**config.mk**
```make
export PLATFORM = ihp-sg13g2
export DESIGN_NAME = instr_stream_loader
export DESIGN_NICKNAME = d
export VERILOG_FILES = /design/src/rtl/instr_stream_loader.sv
export SDC_FILE = /design/constraint.sdc
export NUM_CORES = 1
export LEC_CHECK = 0
export BUFFER_PORTS_ARGS = -buffer_cell sg13g2_buf_1
export CAP_MARGIN = 40
export CELL_PAD_IN_SITES_DETAIL_PLACEMENT = 0
export CELL_PAD_IN_SITES_GLOBAL_PLACEMENT = 2
export CORE_MARGIN = 20
export CORE_UTILIZATION = 33
export CTS_CLUSTER_DIAMETER = 200
export DETAILED_ROUTE_END_ITERATION = 7
export PLACE_DENSITY = 0.72
export RECOVER_POWER = 25
export SKIP_LAST_GASP = 1
export SYNTH_ARGS = -nofsm -noshare
export SYNTH_HDL_FRONTEND = slang
export SYNTH_SLANG_ARGS = --single-unit
export TNS_END_PERCENT = 50
```
**constraint.sdc**
```tcl
create_clock -name clk -period 1.2 [get_ports clk]
set_input_delay 0.24 -clock clk [delete_from_list [all_inputs] [get_ports clk]]
set_output_delay 0.24 -clock clk [all_outputs]
set_load 0.03 [all_outputs]
```
**src/rtl/instr_stream_loader.sv**
```systemverilog
// instr_stream_loader: packs a byte-serial WebAssembly stream into write
// windows of up to WINDOW bytes for the instruction memory controller.
// Each window is issued as one `we` pulse with the byte count minus one
// on write_pointer_shift_minusone.
// Optional feature: define INSTR_LOADER_MAGIC_CHECK_EN to check the first
// four bytes of each load against the "\0asm" magic (00 61 73 6d).
module instr_stream_loader #(
   parameter int unsigned WINDOW     = 4,
   parameter int unsigned LOG_WINDOW = 2,
   parameter int unsigned MAX_BYTES  = 256,
   parameter int unsigned CNT_W      = 9,
   parameter int unsigned TIMEOUT    = 16
) (
   input  logic                    clk,
   input  logic                    rst_n,
   input  logic                    start,
   input  logic [7:0]              s_data,
   input  logic                    s_valid,
   input  logic                    s_last,
   output logic                    s_ready,
   input  logic                    stall,
   output logic                    we,
   output logic [LOG_WINDOW-1:0]   write_pointer_shift_minusone,
   output logic [WINDOW*8-1:0]     wr_data,
   output logic                    load_done,
   output logic [CNT_W-1:0]        byte_count,
   output logic                    cap_err,
   output logic                    magic_err
);

   localparam int unsigned IW = (TIMEOUT > 2) ? $clog2(TIMEOUT) : 1;
   localparam logic [LOG_WINDOW:0] WIN_C    = (LOG_WINDOW+1)'(WINDOW);
   localparam logic [CNT_W-1:0]    MAX_C    = CNT_W'(MAX_BYTES);
   localparam logic [IW-1:0]       IDLE_LIM = IW'(TIMEOUT - 2);

   typedef enum logic [1:0] {IDLE, FILL, EMIT, DONE} state_t;

   state_t               state, state_nx;
   logic [LOG_WINDOW:0]  fill_cnt, fill_inc;
   logic [CNT_W-1:0]     count_inc;
   logic [IW-1:0]        idle_cnt;
   logic [WINDOW*8-1:0]  lanes;
   logic                 last_seen;
   logic                 hs, cap_hit, win_done, idle_flush, magic_bad;

   assign hs        = s_valid && (state == FILL);
   assign fill_inc  = fill_cnt + 1'b1;
   assign count_inc = byte_count + 1'b1;
   assign cap_hit   = hs && !s_last && (count_inc == MAX_C);
   assign win_done  = hs && ((fill_inc == WIN_C) || s_last || cap_hit);
   // idle_cnt reaches TIMEOUT-1 on this edge, so the flush is taken here
   assign idle_flush = (state == FILL) && !hs && (fill_cnt != '0) && (idle_cnt == IDLE_LIM);

`ifdef INSTR_LOADER_MAGIC_CHECK_EN
   logic [7:0] magic_byte;

   // expected magic byte for the current position in the load
   always_comb begin
      magic_byte = 8'h00;
      case (byte_count[1:0])
         2'd0:    magic_byte = 8'h00;
         2'd1:    magic_byte = 8'h61;
         2'd2:    magic_byte = 8'h73;
         default: magic_byte = 8'h6d;
      endcase
   end

   assign magic_bad = hs && (byte_count < CNT_W'(4)) && (s_data != magic_byte);
`else
   assign magic_bad = 1'b0;
`endif

   // state register
   always_ff @(posedge clk or negedge rst_n) begin
      if (!rst_n) state <= IDLE;
      else        state <= state_nx;
   end

   // next-state and handshake/strobe outputs
   always_comb begin
      state_nx  = state;
      s_ready   = 1'b0;
      we        = 1'b0;
      load_done = 1'b0;
      write_pointer_shift_minusone = '0;
      case (state)
         IDLE: begin
            if (start) state_nx = FILL;
         end
         FILL: begin
            s_ready = 1'b1;
            if (magic_bad)                  state_nx = DONE;
            else if (win_done || idle_flush) state_nx = EMIT;
         end
         EMIT: begin
            we = !stall;
            write_pointer_shift_minusone = fill_cnt[LOG_WINDOW-1:0] - 1'b1;
            if (!stall) state_nx = last_seen ? DONE : FILL;
         end
         DONE: begin
            load_done = 1'b1;
            if (start) state_nx = FILL;
         end
         default: state_nx = IDLE;
      endcase
   end

   assign wr_data = lanes;

   // window lanes, counters and sticky error flags
   always_ff @(posedge clk or negedge rst_n) begin
      if (!rst_n) begin
         fill_cnt   <= '0;
         byte_count <= '0;
         idle_cnt   <= '0;
         lanes      <= '0;
         last_seen  <= 1'b0;
         cap_err    <= 1'b0;
         magic_err  <= 1'b0;
      end else begin
         case (state)
            IDLE, DONE: begin
               if (start) begin
                  fill_cnt   <= '0;
                  byte_count <= '0;
                  idle_cnt   <= '0;
                  lanes      <= '0;
                  last_seen  <= 1'b0;
                  cap_err    <= 1'b0;
                  magic_err  <= 1'b0;
               end
            end
            FILL: begin
               if (magic_bad) begin
                  magic_err <= 1'b1;
                  fill_cnt  <= '0;
                  lanes     <= '0;
                  idle_cnt  <= '0;
               end else if (hs) begin
                  for (int unsigned j = 0; j < WINDOW; j++) begin
                     if (fill_cnt == (LOG_WINDOW+1)'(j)) lanes[j*8 +: 8] <= s_data;
                  end
                  fill_cnt <= fill_inc;
                  if (byte_count < MAX_C) byte_count <= count_inc;
                  idle_cnt <= '0;
                  if (s_last || cap_hit) last_seen <= 1'b1;
                  if (cap_hit)           cap_err   <= 1'b1;
               end else if (fill_cnt != '0) begin
                  idle_cnt <= idle_flush ? '0 : idle_cnt + 1'b1;
               end
            end
            EMIT: begin
               if (!stall) begin
                  fill_cnt <= '0;
                  lanes    <= '0;
                  idle_cnt <= '0;
               end
            end
            default: ;
         endcase
      end
   end

endmodule

```
==> results by stage, run 1 <==
Run status:
- The flow ran to the end, and the final reports show no timing, DRC or antenna violations.

Logic synthesis:
- The share of the Yosys chip area taken by registers is 56.68%.
- After Yosys synthesis, and, or, nand and nor cells account for 15.42% of the synthesized area.
- For this run, the number of Yosys warnings is 1.
- The number of storage elements in the synthesis netlist is 52.
- Of the total synthesized cell area, the portion taken by XOR and XNOR cells is 2.261%.
- The share of the synthesized area in compound gates (AO/OA/AOI/OAI) is 7.548%.
- In this run the mean area of a mapped cell was 20.34 sq um.
- The number of instances in the synthesized netlist is 221.
- The area of the mapped netlist is 0.004494 sq mm.
- The post-synthesis mux area share is 13.24%.
- The post-synth net total is 235.
- For this run, the leading register cell type out of synthesis is dfrbpq_1.
- The dominant combinational cell family by area after synthesis is simple AND/OR/NAND/NOR gates.
- The distinct cell type count of the synthesized netlist is 34.

Drt:
- The wire length on Metal3 is 3862 um.
- The post-detailed-routing wire length is 8903 um.
- In the routed design, unresolved DRC markers number 0.
- The first detailed-routing pass ran for 4 iterations.
- The routed length on Metal2 is 4994 um.
- The remaining number of nets flagged by the antenna check after routing is 0.
- The post-detailed-route via-to-cell ratio is 5.711.
- The per-cell routed wire length is 27.39 um.
- Wire segments on Metal4 add up to 45 um in the final route.
- The via total after detailed routing is 1856.
- The number of DRC violations after detailed-routing iteration 0 is 72.

Clock network:
- The longest clock path from root to sink contains 2 buffers.
- The clock reaches the later pin of the worst-skew pair after 230 ps.
- The number of clock sinks is 52.
- TritonCTS created 9 clock buffers.
- In this run, post-CTS hold repair placed 0 buffers.
- The CTS tree is built.
- In this run the number of H-tree levels came out at 3.
- The buffer cell driving the clock tree root is buf_4.
- The register clock-pin slew on the reported worst setup and hold paths is 50 ps.

Placement:
- The final weighted congestion in routability-driven placement is 0.5123.
- The HPWL reported at the end of detailed placement is 6881 um.
- The number of buffer cells added on primary ports is 60.

Final layout:
- The repair_antennas step left the layout with diodes totalling 0.
- Once layout is complete, the utilization of the core stands at 40.69%.
- The post-synthesis to final-layout area growth is 19.26%.
- The final layout net count is 337.
- The most common library cell in the layout ignoring fill and taps is buf_1.
- The area of the multi-input gates is 0.001749 sq mm.
- The total of fill cells in the finished design is 816.
- Of the cells placed in the final design, the portion with a size suffix greater than 1 is 13.85%.
- The sequential cell area in the final layout is 0.002551 sq mm.
- In the layout the commonest cells are 88 x buf_1, 50 x dfrbpq_1, 24 x mux2_1.

Floorplan:
- The count of pins on the block boundary is 62.
- The die span in y is 156.7 um.
- The total number of tap cells is 0.
- The die area is 0.02455 sq mm.
- The floorplan has 30 rows.
- For this configuration, the core starts out at a cell density of 34.12%.
- The region available for standard cell placement spans 0.01317 sq mm.
- The die width is 156.7 um.

Timing:
- The number of max-fanout violations in the final report came to 0.
- The max-slew headroom at the worst pin is 90.09%.
- For the pin with the worst max-slew slack, the measured transition is 248.5 ps.
- The final hold violation count came to 0.
- Setup violations remaining at the end of the flow were counted as 0.
- The final hold slack is 214.4 ps.
- The final clock period utilization by the worst path is 96.40%.
- The setup clock skew after layout is 3.962 ps.
- The number of max-slew violations in the final report is 0.
- The highest attainable clock frequency is 864.5 MHz.
- The time the worst path needs with I/O delays and setup is 1157 ps.

Critical path:
- The setup check on the worst reg-to-reg path leaves a slack of 40 ps.
- The top fanout value on the critical path is 8.
- The endpoint arrival time on the critical path is 1280 ps.
- The slowest stage of the critical path is the dfrbpq_2 cell.
- The most numerous cell on the critical path is nor2b_1.
- The maximum cell stage delay along the critical path is 230 ps.
- The worst setup path is captured at a flop.
- The cell depth of the worst flop-to-flop path is 6.
- The critical path data required time is 1320 ps.
- The critical path goes through nor2b_1 > nor3_2 > a21o_1 > nor2b_1 > buf_8 > mux2_1.
- The kind of start point of the critical path is a flop.
- The worst setup path category is flop to flop.

GRT:
- The largest net degree at the start of global routing is 9.
- The initial antenna violation count came to 0.
- The first global-routing pass estimated 13620 um of wire.
- Global routing finished with a remaining overflow of 0.
- The number of global-route vias before repair is 2056.
- In the global route stage, overall resource usage came out at 5.073%.

Job:
- The reported max-cap violation count is 0.

Worst hold path:
- The worst hold path cell count is 3.
- The class of the tightest hold or removal check is input pin to flop.

Pwr:
- The total power density per cell area is 1280 mW/mm^2.
- Summed over all cells, the static leakage comes to 512.7 nW.
- The worst-case vdd ir drop is 0.01613 V.
-- worst max-delay path, delay by kind of cell (launching register included) --
family / cells / cell delay [ps]
compound gates: 1 / 170
buf+inv: 1 / 120
flops: 1 / 230
mux: 1 / 160
simple gates: 3 / 380
-- final timing paths --
| check | from | to |
|---|---|---|
| max reg2reg | state[1] | wr_data[18] |
| max | state[1] | wr_data[18] |
| min in group asynchronous | rst_n | wr_data[22] |
| min reg2reg | cap_err | cap_err |
| max in group asynchronous | rst_n | wr_data[13] |
| min | s_last | cap_err |
-- metrics by stage --
step / std cells / instance area, sq um / setup slack [ps] / TNS, ps / total power [mW]
6_report: 325 / 5360 / 43.23 / 0 / 6.859
5_1_grt: 325 / 5360 / -24.42 / -189.3 / 7.227
4_1_cts: 321 / 5316 / -7.957 / -10.11 / 6.884
3_5_place_dp: 307 / 5142 / 4.045 / 0 / 6.169
3_3_place_gp: 307 / 5142 / 17.22 / 0 / 6.173
2_1_floorplan: 221 / 4494 / 86.21 / 0 / 5.350
-- what timing repair did --
action                                 in CTS  in global routing
setup buffers                               1                  4
gates resized for setup                     5                  9
pin swaps                                   0                  1
setup endpoints to repair                   4                 16
endpoints found under the hold margin       0                  0
-- sequential cells by signal, summed over array words and instances, names as in the netlist --
register    count
wr_data        32
byte_count      9
state           2
fill_cnt        3
last_seen       1
idle_cnt        4
cap_err         1
-- layout make-up --
class	count	share of cell area [%]
clock buffer	9	2.437
clock inverter	4	0.4062
inverter	11	1.219
multi-input combinational	146	32.63
sequential	52	47.60
tie	1	0.1354
timing repair buffer	102	15.57
-- cell usage after synthesis, types with 4 or more instances --
| master | instances | area, sq um |
|---|---|---|
| nand2_1 | 11 | 79.83 |
| mux2_2 | 8 | 159.7 |
| buf_2 | 4 | 36.29 |
| xnor2_1 | 6 | 87.09 |
| and2_1 | 12 | 108.9 |
| nand2b_1 | 5 | 45.36 |
| a21o_1 | 8 | 101.6 |
| dfrbpq_1 | 52 | 2547 |
| o21ai_1 | 14 | 127.0 |
| mux2_1 | 24 | 435.5 |
| a21oi_1 | 5 | 45.36 |
| inv_1 | 10 | 54.43 |
| nor4_1 | 6 | 65.32 |
| buf_4 | 4 | 58.06 |
| nor3_1 | 7 | 63.50 |
| nor2_1 | 15 | 108.9 |
| nor2b_1 | 5 | 45.36 |
-- where the power goes --
group	switching (mW)	total, mW	internal, mW
sequential	0.205	3.32	3.11
clock	0.398	0.686	0.287
combinational	1.50	2.86	1.36
total	2.10	6.86	4.76
-- routing by layer --
metal | up-vias | global-route usage, % | part of all wire, %
Metal5 | - | 0 | 0
Metal4 | 0 | 0 | 0.51
Metal3 | 8 | 7.834 | 43
Metal2 | 844 | 13.07 | 56
Metal1 | 1004 | - | -
-- cell families (layout without fill, tap and decap cells) --
| kind of cell | Yosys count | in the layout |
|---|---|---|
| simple gates | 75 | 75 |
| flops | 52 | 52 |
| compound gates | 32 | 32 |
| mux | 32 | 32 |
| buf+inv | 22 | 126 |
| xor+xnor | 7 | 7 |
| other cells | 1 | 1 |
Power figures use the tool's default switching activity.
==> run 2: changes to the inputs <==
--- a/config.mk
+++ b/config.mk
@@ -14,5 +14,5 @@
 export CTS_CLUSTER_DIAMETER = 200
 export DETAILED_ROUTE_END_ITERATION = 7
-export PLACE_DENSITY = 0.72
+export PLACE_DENSITY_LB_ADDON = 0.05
 export RECOVER_POWER = 25
 export SKIP_LAST_GASP = 1
==> constraint.sdc (replaced) <==
create_clock -name clk -period 1.2 [get_ports clk]
set_input_delay 0.24 -clock clk [delete_from_list [all_inputs] [get_ports clk]]
set_output_delay 0.24 -clock clk [all_outputs]
set_load 0.005 [all_outputs]
==> results by stage, run 2 (same netlist as run 1, synthesis figures left out) <==
Critical path:
- Series of cell instances along the critical path: buf_8 > nand2b_2 > buf_8 > buf_1 > a21oi_2 > or2_1 > buf_8 > mux2_1 (was nor2b_1 > nor3_2 > a21o_1 > nor2b_1 > buf_8 > mux2_1).
- The endpoint of the worst-slack reg-to-reg timing path is wr_data[9] (was wr_data[18]).
- The kind of start point of the critical path is a flop (unchanged).
- The endpoint of the most critical setup path is wr_data[9] (was wr_data[18]).
- The top fanout value on the critical path was 8 (unchanged).
- The type of destination of the critical path is a flop (unchanged).
- The cell depth of the worst flop-to-flop path is 8 (was 6).
- The register-to-register setup slack was 50 ps (was 40 ps).
- The most numerous cell on the critical path is buf_8 (was nor2b_1).
- The cell at the slowest stage of the critical path is dfrbpq_2 (unchanged).
- The endpoint arrival time on the critical path is 1270 ps (was 1280 ps).
- The critical register-to-register path startpoint was state[1] (unchanged).
- The critical path data required time came to 1320 ps (about the same).
- The worst setup path category is flop to flop (unchanged).
- The critical path launch point is state[1] (unchanged).
- The maximum cell stage delay along the critical path is 220 ps (was 230 ps).

Placement:
- The total placed instance area was 0.005176 sq mm (was 0.005142 sq mm).
- The HPWL reported at the end of detailed placement is 7082 um (was 6881 um).
- The post-placement cell count is 310 (was 307).
- The final weighted congestion in routability-driven placement is 0.5333 (was 0.5123).
- The pre-CTS setup slack is -23.03 ps (was 4.045 ps).
- The number of buffer cells added on primary ports came to 60 (unchanged).

Pwr:
- The power consumption was 6.688 mW (was 6.859 mW).
- The total power density per cell area came to 1218 mW/mm^2 (was 1280 mW/mm^2).
- The leakage power of the design is 505.9 nW (was 512.7 nW).
- The worst-case vdd ir drop was 0.01128 V (was 0.01613 V).

Final layout:
- The final core area utilization is 41.68% (was 40.69%).
- The area of the multi-input gates is 0.001773 sq mm (was 0.001749 sq mm).
- The flip-flop count of the largest register, all copies and words added is 32 (unchanged).
- The post-synthesis to final-layout area growth came to 22.16% (was 19.26%).
- The sequential cell area in the final layout is 0.002549 sq mm (was 0.002551 sq mm).
- The total of fill cells in the finished design is 827 (was 816).
- The final layout net count is 340 (was 337).
- The most common library cell in the layout ignoring fill and taps is buf_1 (unchanged).
- The share of layout cells above drive strength 1 came to 15.55% (was 13.85%).
- The number of diodes was 0 (unchanged).
- The summed area of non-filler cells in the final layout is 0.005490 sq mm (was 0.005360 sq mm).
- The final cell count without fillers came to 328 (was 325).
- Commonest non-fill, non-tap cells in the layout: 88 x buf_1, 51 x dfrbpq_1, 24 x mux2_1 (was 88 x buf_1, 50 x dfrbpq_1, 24 x mux2_1).

Timing:
- The time the worst path needs with I/O delays and setup is 1153 ps (was 1157 ps).
- The final hold slack was 210.3 ps (was 214.4 ps).
- The final count of negative-setup-slack endpoints is 0 (unchanged).
- The slew of the pin with the lowest slew margin is 268.4 ps (was 248.5 ps).
- Setup repair after global routing could not meet its margin everywhere.
- The setup clock skew after layout is 6.623 ps (was 3.962 ps).
- The final clock period utilization by the worst path is 96.12% (was 96.40%).
- The number of max-fanout violations in the final report came to 0 (unchanged).
- The final hold violation count is 0 (unchanged).
- The setup slack of the critical path after layout is 46.53 ps (was 43.23 ps).
- The number of max-slew violations in the final report is 0 (unchanged).
- The highest attainable clock frequency is 866.9 MHz (was 864.5 MHz).
- The max-slew headroom at the worst pin is 89.30% (was 90.09%).
- The final total negative setup slack came to 0 ps (unchanged).

Worst hold path:
- The class of the tightest hold or removal check was input pin to flop (unchanged).

Clock network:
- The maximum level of the CTS H-tree was 3 (unchanged).
- The register clock-pin slew on the reported worst setup and hold paths came to 50 ps (about the same).
- The buffer cell driving the clock tree root is buf_4 (unchanged).
- The CTS tree was built (unchanged).
- The number of buffers created by CTS is 9 (unchanged).
- The clock insertion delay at the later pin of the skew report is 240 ps (was 230 ps).
- The maximum number of buffers from clock root to sink was 2 (unchanged).
- The number of clock sinks is 52 (unchanged).

Drt:
- The post-detailed-route via-to-cell ratio is 5.622 (was 5.711).
- The post-detailed-routing wire length is 9179 um (was 8903 um).
- The first-pass detailed-route iteration total is 3 (was 4).
- The count of unresolved DRC violations after routing is 0 (unchanged).
- The remaining number of nets flagged by the antenna check after routing is 0 (unchanged).
- The via total after detailed routing is 1844 (was 1856).
- The number of DRC violations after detailed-routing iteration 0 is 50 (was 72).
- The per-cell routed wire length is 27.98 um (was 27.39 um).

Floorplan:
- The die span in y came to 156.7 um (unchanged).
- The starting density of the core came to 34.12% (unchanged).
- The die area is 0.02455 sq mm (unchanged).
- The die width came to 156.7 um (unchanged).
- The standard cell core area is 0.01317 sq mm (unchanged).
- The total number of tap cells is 0 (unchanged).
- The number of placement rows is 30 (unchanged).
- The count of pins on the block boundary was 62 (unchanged).

GRT:
- The largest net degree at the start of global routing is 9 (unchanged).
- The number of global-route vias before repair is 2112 (was 2056).
- The first-pass GRT wire length is 14310 um (was 13620 um).
- The total congestion overflow after global routing was 0 (unchanged).
- The initial antenna violation count is 0 (unchanged).
- The total track usage is 5.386% (was 5.073%).

Run status:
- Outcome: completed (unchanged).

Job:
- The reported max-cap violation count came to 0 (unchanged).
==> run 2: cell types whose count changed in the layout (fill, tap and decap cells not counted), sizes merged <==
cell | before | now
buf | 111 | 114
==> run 2: area by class of cell <==
cell class | count | share of cell area (%)
clock buffer | 9 | 2.379
clock inverter | 4 | 0.3966
inverter | 11 | 1.190
multi-input combinational | 146 | 32.29
sequential | 52 | 46.43
tie | 1 | 0.1322
timing repair buffer | 105 | 17.18
==> run 2: timing repair <==
item | in CTS | in global routing
gates cloned | 0 | 0
hold buffers | 0 | 0
setup buffers | 2 | 3
resized for setup | 4 | 18
pin swaps | 0 | 4
setup endpoints to repair | 32 | 37
==> run 2: worst max-delay path: cells and delay by family (launching register included) <==
family                 cells  cell delay (ps)
muxes                      1              160
DFF                        1              220
buffers and inverters      4              370
AOI/OAI and AO/OA          1               50
and+or+nand+nor            2              230
==> run 2: where the power goes <==
part | switching [mW] | internal [mW] | total, mW
clock network | 0.385 | 0.287 | 0.672
logic | 1.14 | 1.56 | 2.70
registers | 0.204 | 3.11 | 3.31
==> run 2: worst min-delay path by stage <==
| stage | from | endpoint | slack, ps | cells after the start |
|---|---|---|---|---|
| CTS | s_last | cap_err | 200 | 3 |
| finish | s_last | cap_err | 210 | 3 |
| floorplan | byte_count[7] | byte_count[7] | 290 | 2 |
| detailed placement | byte_count[7] | byte_count[7] | 300 | 2 |
| global route | s_last | cap_err | 200 | 3 |
| global placement | byte_count[7] | byte_count[7] | 290 | 2 |
==> run 2: routing by layer <==
metal	up-vias	wire length (um)	GRT usage (%)
Metal5	-	0	0
Metal4	0	33	0
Metal3	6	4466	9.528
Metal2	832	4679	12.30
Metal1	1006	-	-
==> run 3: changes to the inputs <==
Settings changed: CORE_MARGIN 20 to not set.
==> results by stage, run 3 (same netlist as run 1, synthesis figures left out) <==
Critical path:
- The worst setup path category is flop to flop (unchanged).
- The critical path data required time is 1310 ps (was 1320 ps).
- The top fanout value on the critical path came to 8 (unchanged).
- The kind of start point of the critical path is a flop (unchanged).
- The endpoint arrival time on the critical path is 1260 ps (was 1270 ps).
- The type of destination of the critical path is a flop (unchanged).

Floorplan:
- The die area is 0.02301 sq mm (was 0.02455 sq mm).
- The die span in y came to 151.7 um (was 156.7 um).
- The die width is 151.7 um (was 156.7 um).
- The count of pins on the block boundary came to 62 (unchanged).
- The total number of tap cells is 0 (unchanged).
- The number of placement rows is 30 (unchanged).
- The starting density of the core came to 34.12% (unchanged).
- The standard cell core area is 0.01317 sq mm (unchanged).

Placement:
- The total placed instance area is 0.005137 sq mm (was 0.005176 sq mm).
- The number of buffer cells added on primary ports is 60 (unchanged).
- The pre-CTS setup slack is -39.99 ps (was -23.03 ps).
- The HPWL reported at the end of detailed placement was 6807 um (was 7082 um).
- The final weighted congestion in routability-driven placement was 0.5353 (was 0.5333).

GRT:
- The total congestion overflow after global routing came to 0 (unchanged).
- The total track usage is 5.564% (was 5.386%).
- The largest net degree at the start of global routing was 9 (unchanged).
- The initial antenna violation count is 0 (unchanged).
- The first-pass GRT wire length is 14210 um (was 14310 um).
- The number of global-route vias before repair came to 2071 (was 2112).

Worst hold path:
- The class of the tightest hold or removal check is input pin to flop (unchanged).

Job:
- The reported max-cap violation count came to 0 (unchanged).

Clock network:
- The CTS tree is built (unchanged).
- The buffer cell driving the clock tree root is buf_4 (unchanged).
- The number of clock sinks is 52 (unchanged).
- The maximum level of the CTS H-tree is 3 (unchanged).
- The register clock-pin slew on the reported worst setup and hold paths is 50 ps (about the same).
- The number of buffers created by CTS is 9 (unchanged).
- The maximum number of buffers from clock root to sink came to 2 (unchanged).
- The cts-stage hold buffer count came to 0 (unchanged).
- The clock insertion delay at the later pin of the skew report is 230 ps (was 240 ps).

Drt:
- The number of DRC violations after detailed-routing iteration 0 was 67 (was 50).
- The post-detailed-route via-to-cell ratio came to 5.594 (was 5.622).
- The per-cell routed wire length came to 27.33 um (was 27.98 um).
- The count of unresolved DRC violations after routing came to 0 (unchanged).
- The first-pass detailed-route iteration total came to 3 (unchanged).
- The post-detailed-routing wire length is 8883 um (was 9179 um).
- The remaining number of nets flagged by the antenna check after routing is 0 (unchanged).
- The via total after detailed routing came to 1818 (was 1844).

Final layout:
- The post-synthesis to final-layout area growth is 18.69% (was 22.16%).
- The share of layout cells above drive strength 1 came to 12.00% (was 15.55%).
- The most common library cell in the layout ignoring fill and taps is buf_1 (unchanged).
- The total of fill cells in the finished design is 840 (was 827).
- Commonest non-fill, non-tap cells in the layout: 94 x buf_1, 50 x dfrbpq_1, 24 x mux2_1 (was 88 x buf_1, 51 x dfrbpq_1, 24 x mux2_1).
- The flip-flop count of the largest register, all copies and words added was 32 (unchanged).
- The summed area of non-filler cells in the final layout is 0.005334 sq mm (was 0.005490 sq mm).
- The number of diodes came to 0 (unchanged).
- The final layout net count is 337 (was 340).

Timing:
- Unrepaired setup endpoints after global routing: yes (unchanged).
- The final hold violation count was 0 (unchanged).
- The max-slew headroom at the worst pin came to 90.40% (was 89.30%).
- The final count of negative-setup-slack endpoints is 0 (unchanged).
- The time the worst path needs with I/O delays and setup is 1146 ps (was 1153 ps).
- The number of max-slew violations in the final report was 0 (unchanged).
- The setup clock skew after layout is 6.152 ps (was 6.623 ps).
- The setup slack of the critical path after layout is 54.42 ps (was 46.53 ps).
- The slew of the pin with the lowest slew margin is 240.6 ps (was 268.4 ps).
- The final clock period utilization by the worst path was 95.47% (was 96.12%).
- The number of max-fanout violations in the final report came to 0 (unchanged).
- The highest attainable clock frequency is 872.9 MHz (was 866.9 MHz).

Pwr:
- The total power density per cell area is 1202 mW/mm^2 (was 1218 mW/mm^2).
- The leakage power of the design came to 509.7 nW (was 505.9 nW).
- The worst-case vdd ir drop is 0.01002 V (was 0.01128 V).

Run status:
- Outcome: completed (unchanged).
## run 3: path summary, 6_finish.rpt
kind	start	end	slack [ps]	cells after the start
worst max-delay path	state[1]	wr_data[25]	50	7
worst min-delay path	s_last	cap_err	210	3
worst max register to register	state[1]	wr_data[25]	50	7
worst min register to register	cap_err	cap_err	310	1
max in group asynchronous	rst_n	wr_data[9]	500	3
min in group asynchronous	rst_n	wr_data[10]	480	2
## run 3: stage by stage
| step | setup TNS [ps] | hold WS (ps) | std cells | total power, mW | utilization [%] |
|---|---|---|---|---|---|
| 3_3_place_gp | -351.7 | 296.6 | 309 | 5.763 | 38.99 |
| 4_1_cts | 0 | 203.0 | 322 | 6.471 | 40.25 |
| 5_1_grt | -151.2 | 190.1 | 325 | 6.848 | 40.50 |
| 3_5_place_dp | -633.4 | 301.1 | 309 | 5.779 | 38.99 |
| 6_report | 0 | 210.7 | 325 | 6.410 | 40.50 |
| 2_1_floorplan | 0 | 289.4 | 221 | 4.926 | - |
## run 3: critical path, stage by stage, from the launching register on
cell and delay [ps]:
dfrbpq_2 230, buf_1 90, nor2_2 40, a21o_1 100, a21o_2 180, a21o_1 140
buf_8 100, mux2_2 140
## run 3: layout make-up
type	count	area (sq um)	share of cell area, %
sequential	52	2551	47.82
multi-input combinational	146	1740	32.62
timing repair buffer	102	818.3	15.34
clock buffer	9	130.6	2.449
inverter	11	65.32	1.224
clock inverter	4	21.77	0.4082
tie	1	7.258	0.1361
## run 3: report_power, final
group	switching, mW	internal [mW]	total, mW
logic	1.08	1.35	2.43
clock network	0.377	0.287	0.664
registers	0.200	3.11	3.31
## run 3: what timing repair did
| action | CTS | global route |
|---|---|---|
| setup endpoints to repair | 25 | 29 |
| gates resized for setup | 4 | 4 |
| setup buffers | 0 | 3 |
| pin swaps | 0 | 1 |
| hold endpoints to repair | 0 | 0 |
| gates cloned | 0 | 0 |
## run 3: per-layer routing
layer / wire length [um] / vias up / track usage (%) / part of all wire, %
Metal5: 0 / - / 0 / 0
Metal4: 14 / 0 / 0 / 0.16
Metal3: 4310 / 4 / 9.483 / 49
Metal2: 4558 / 812 / 13.19 / 51
Metal1: - / 1002 / - / -
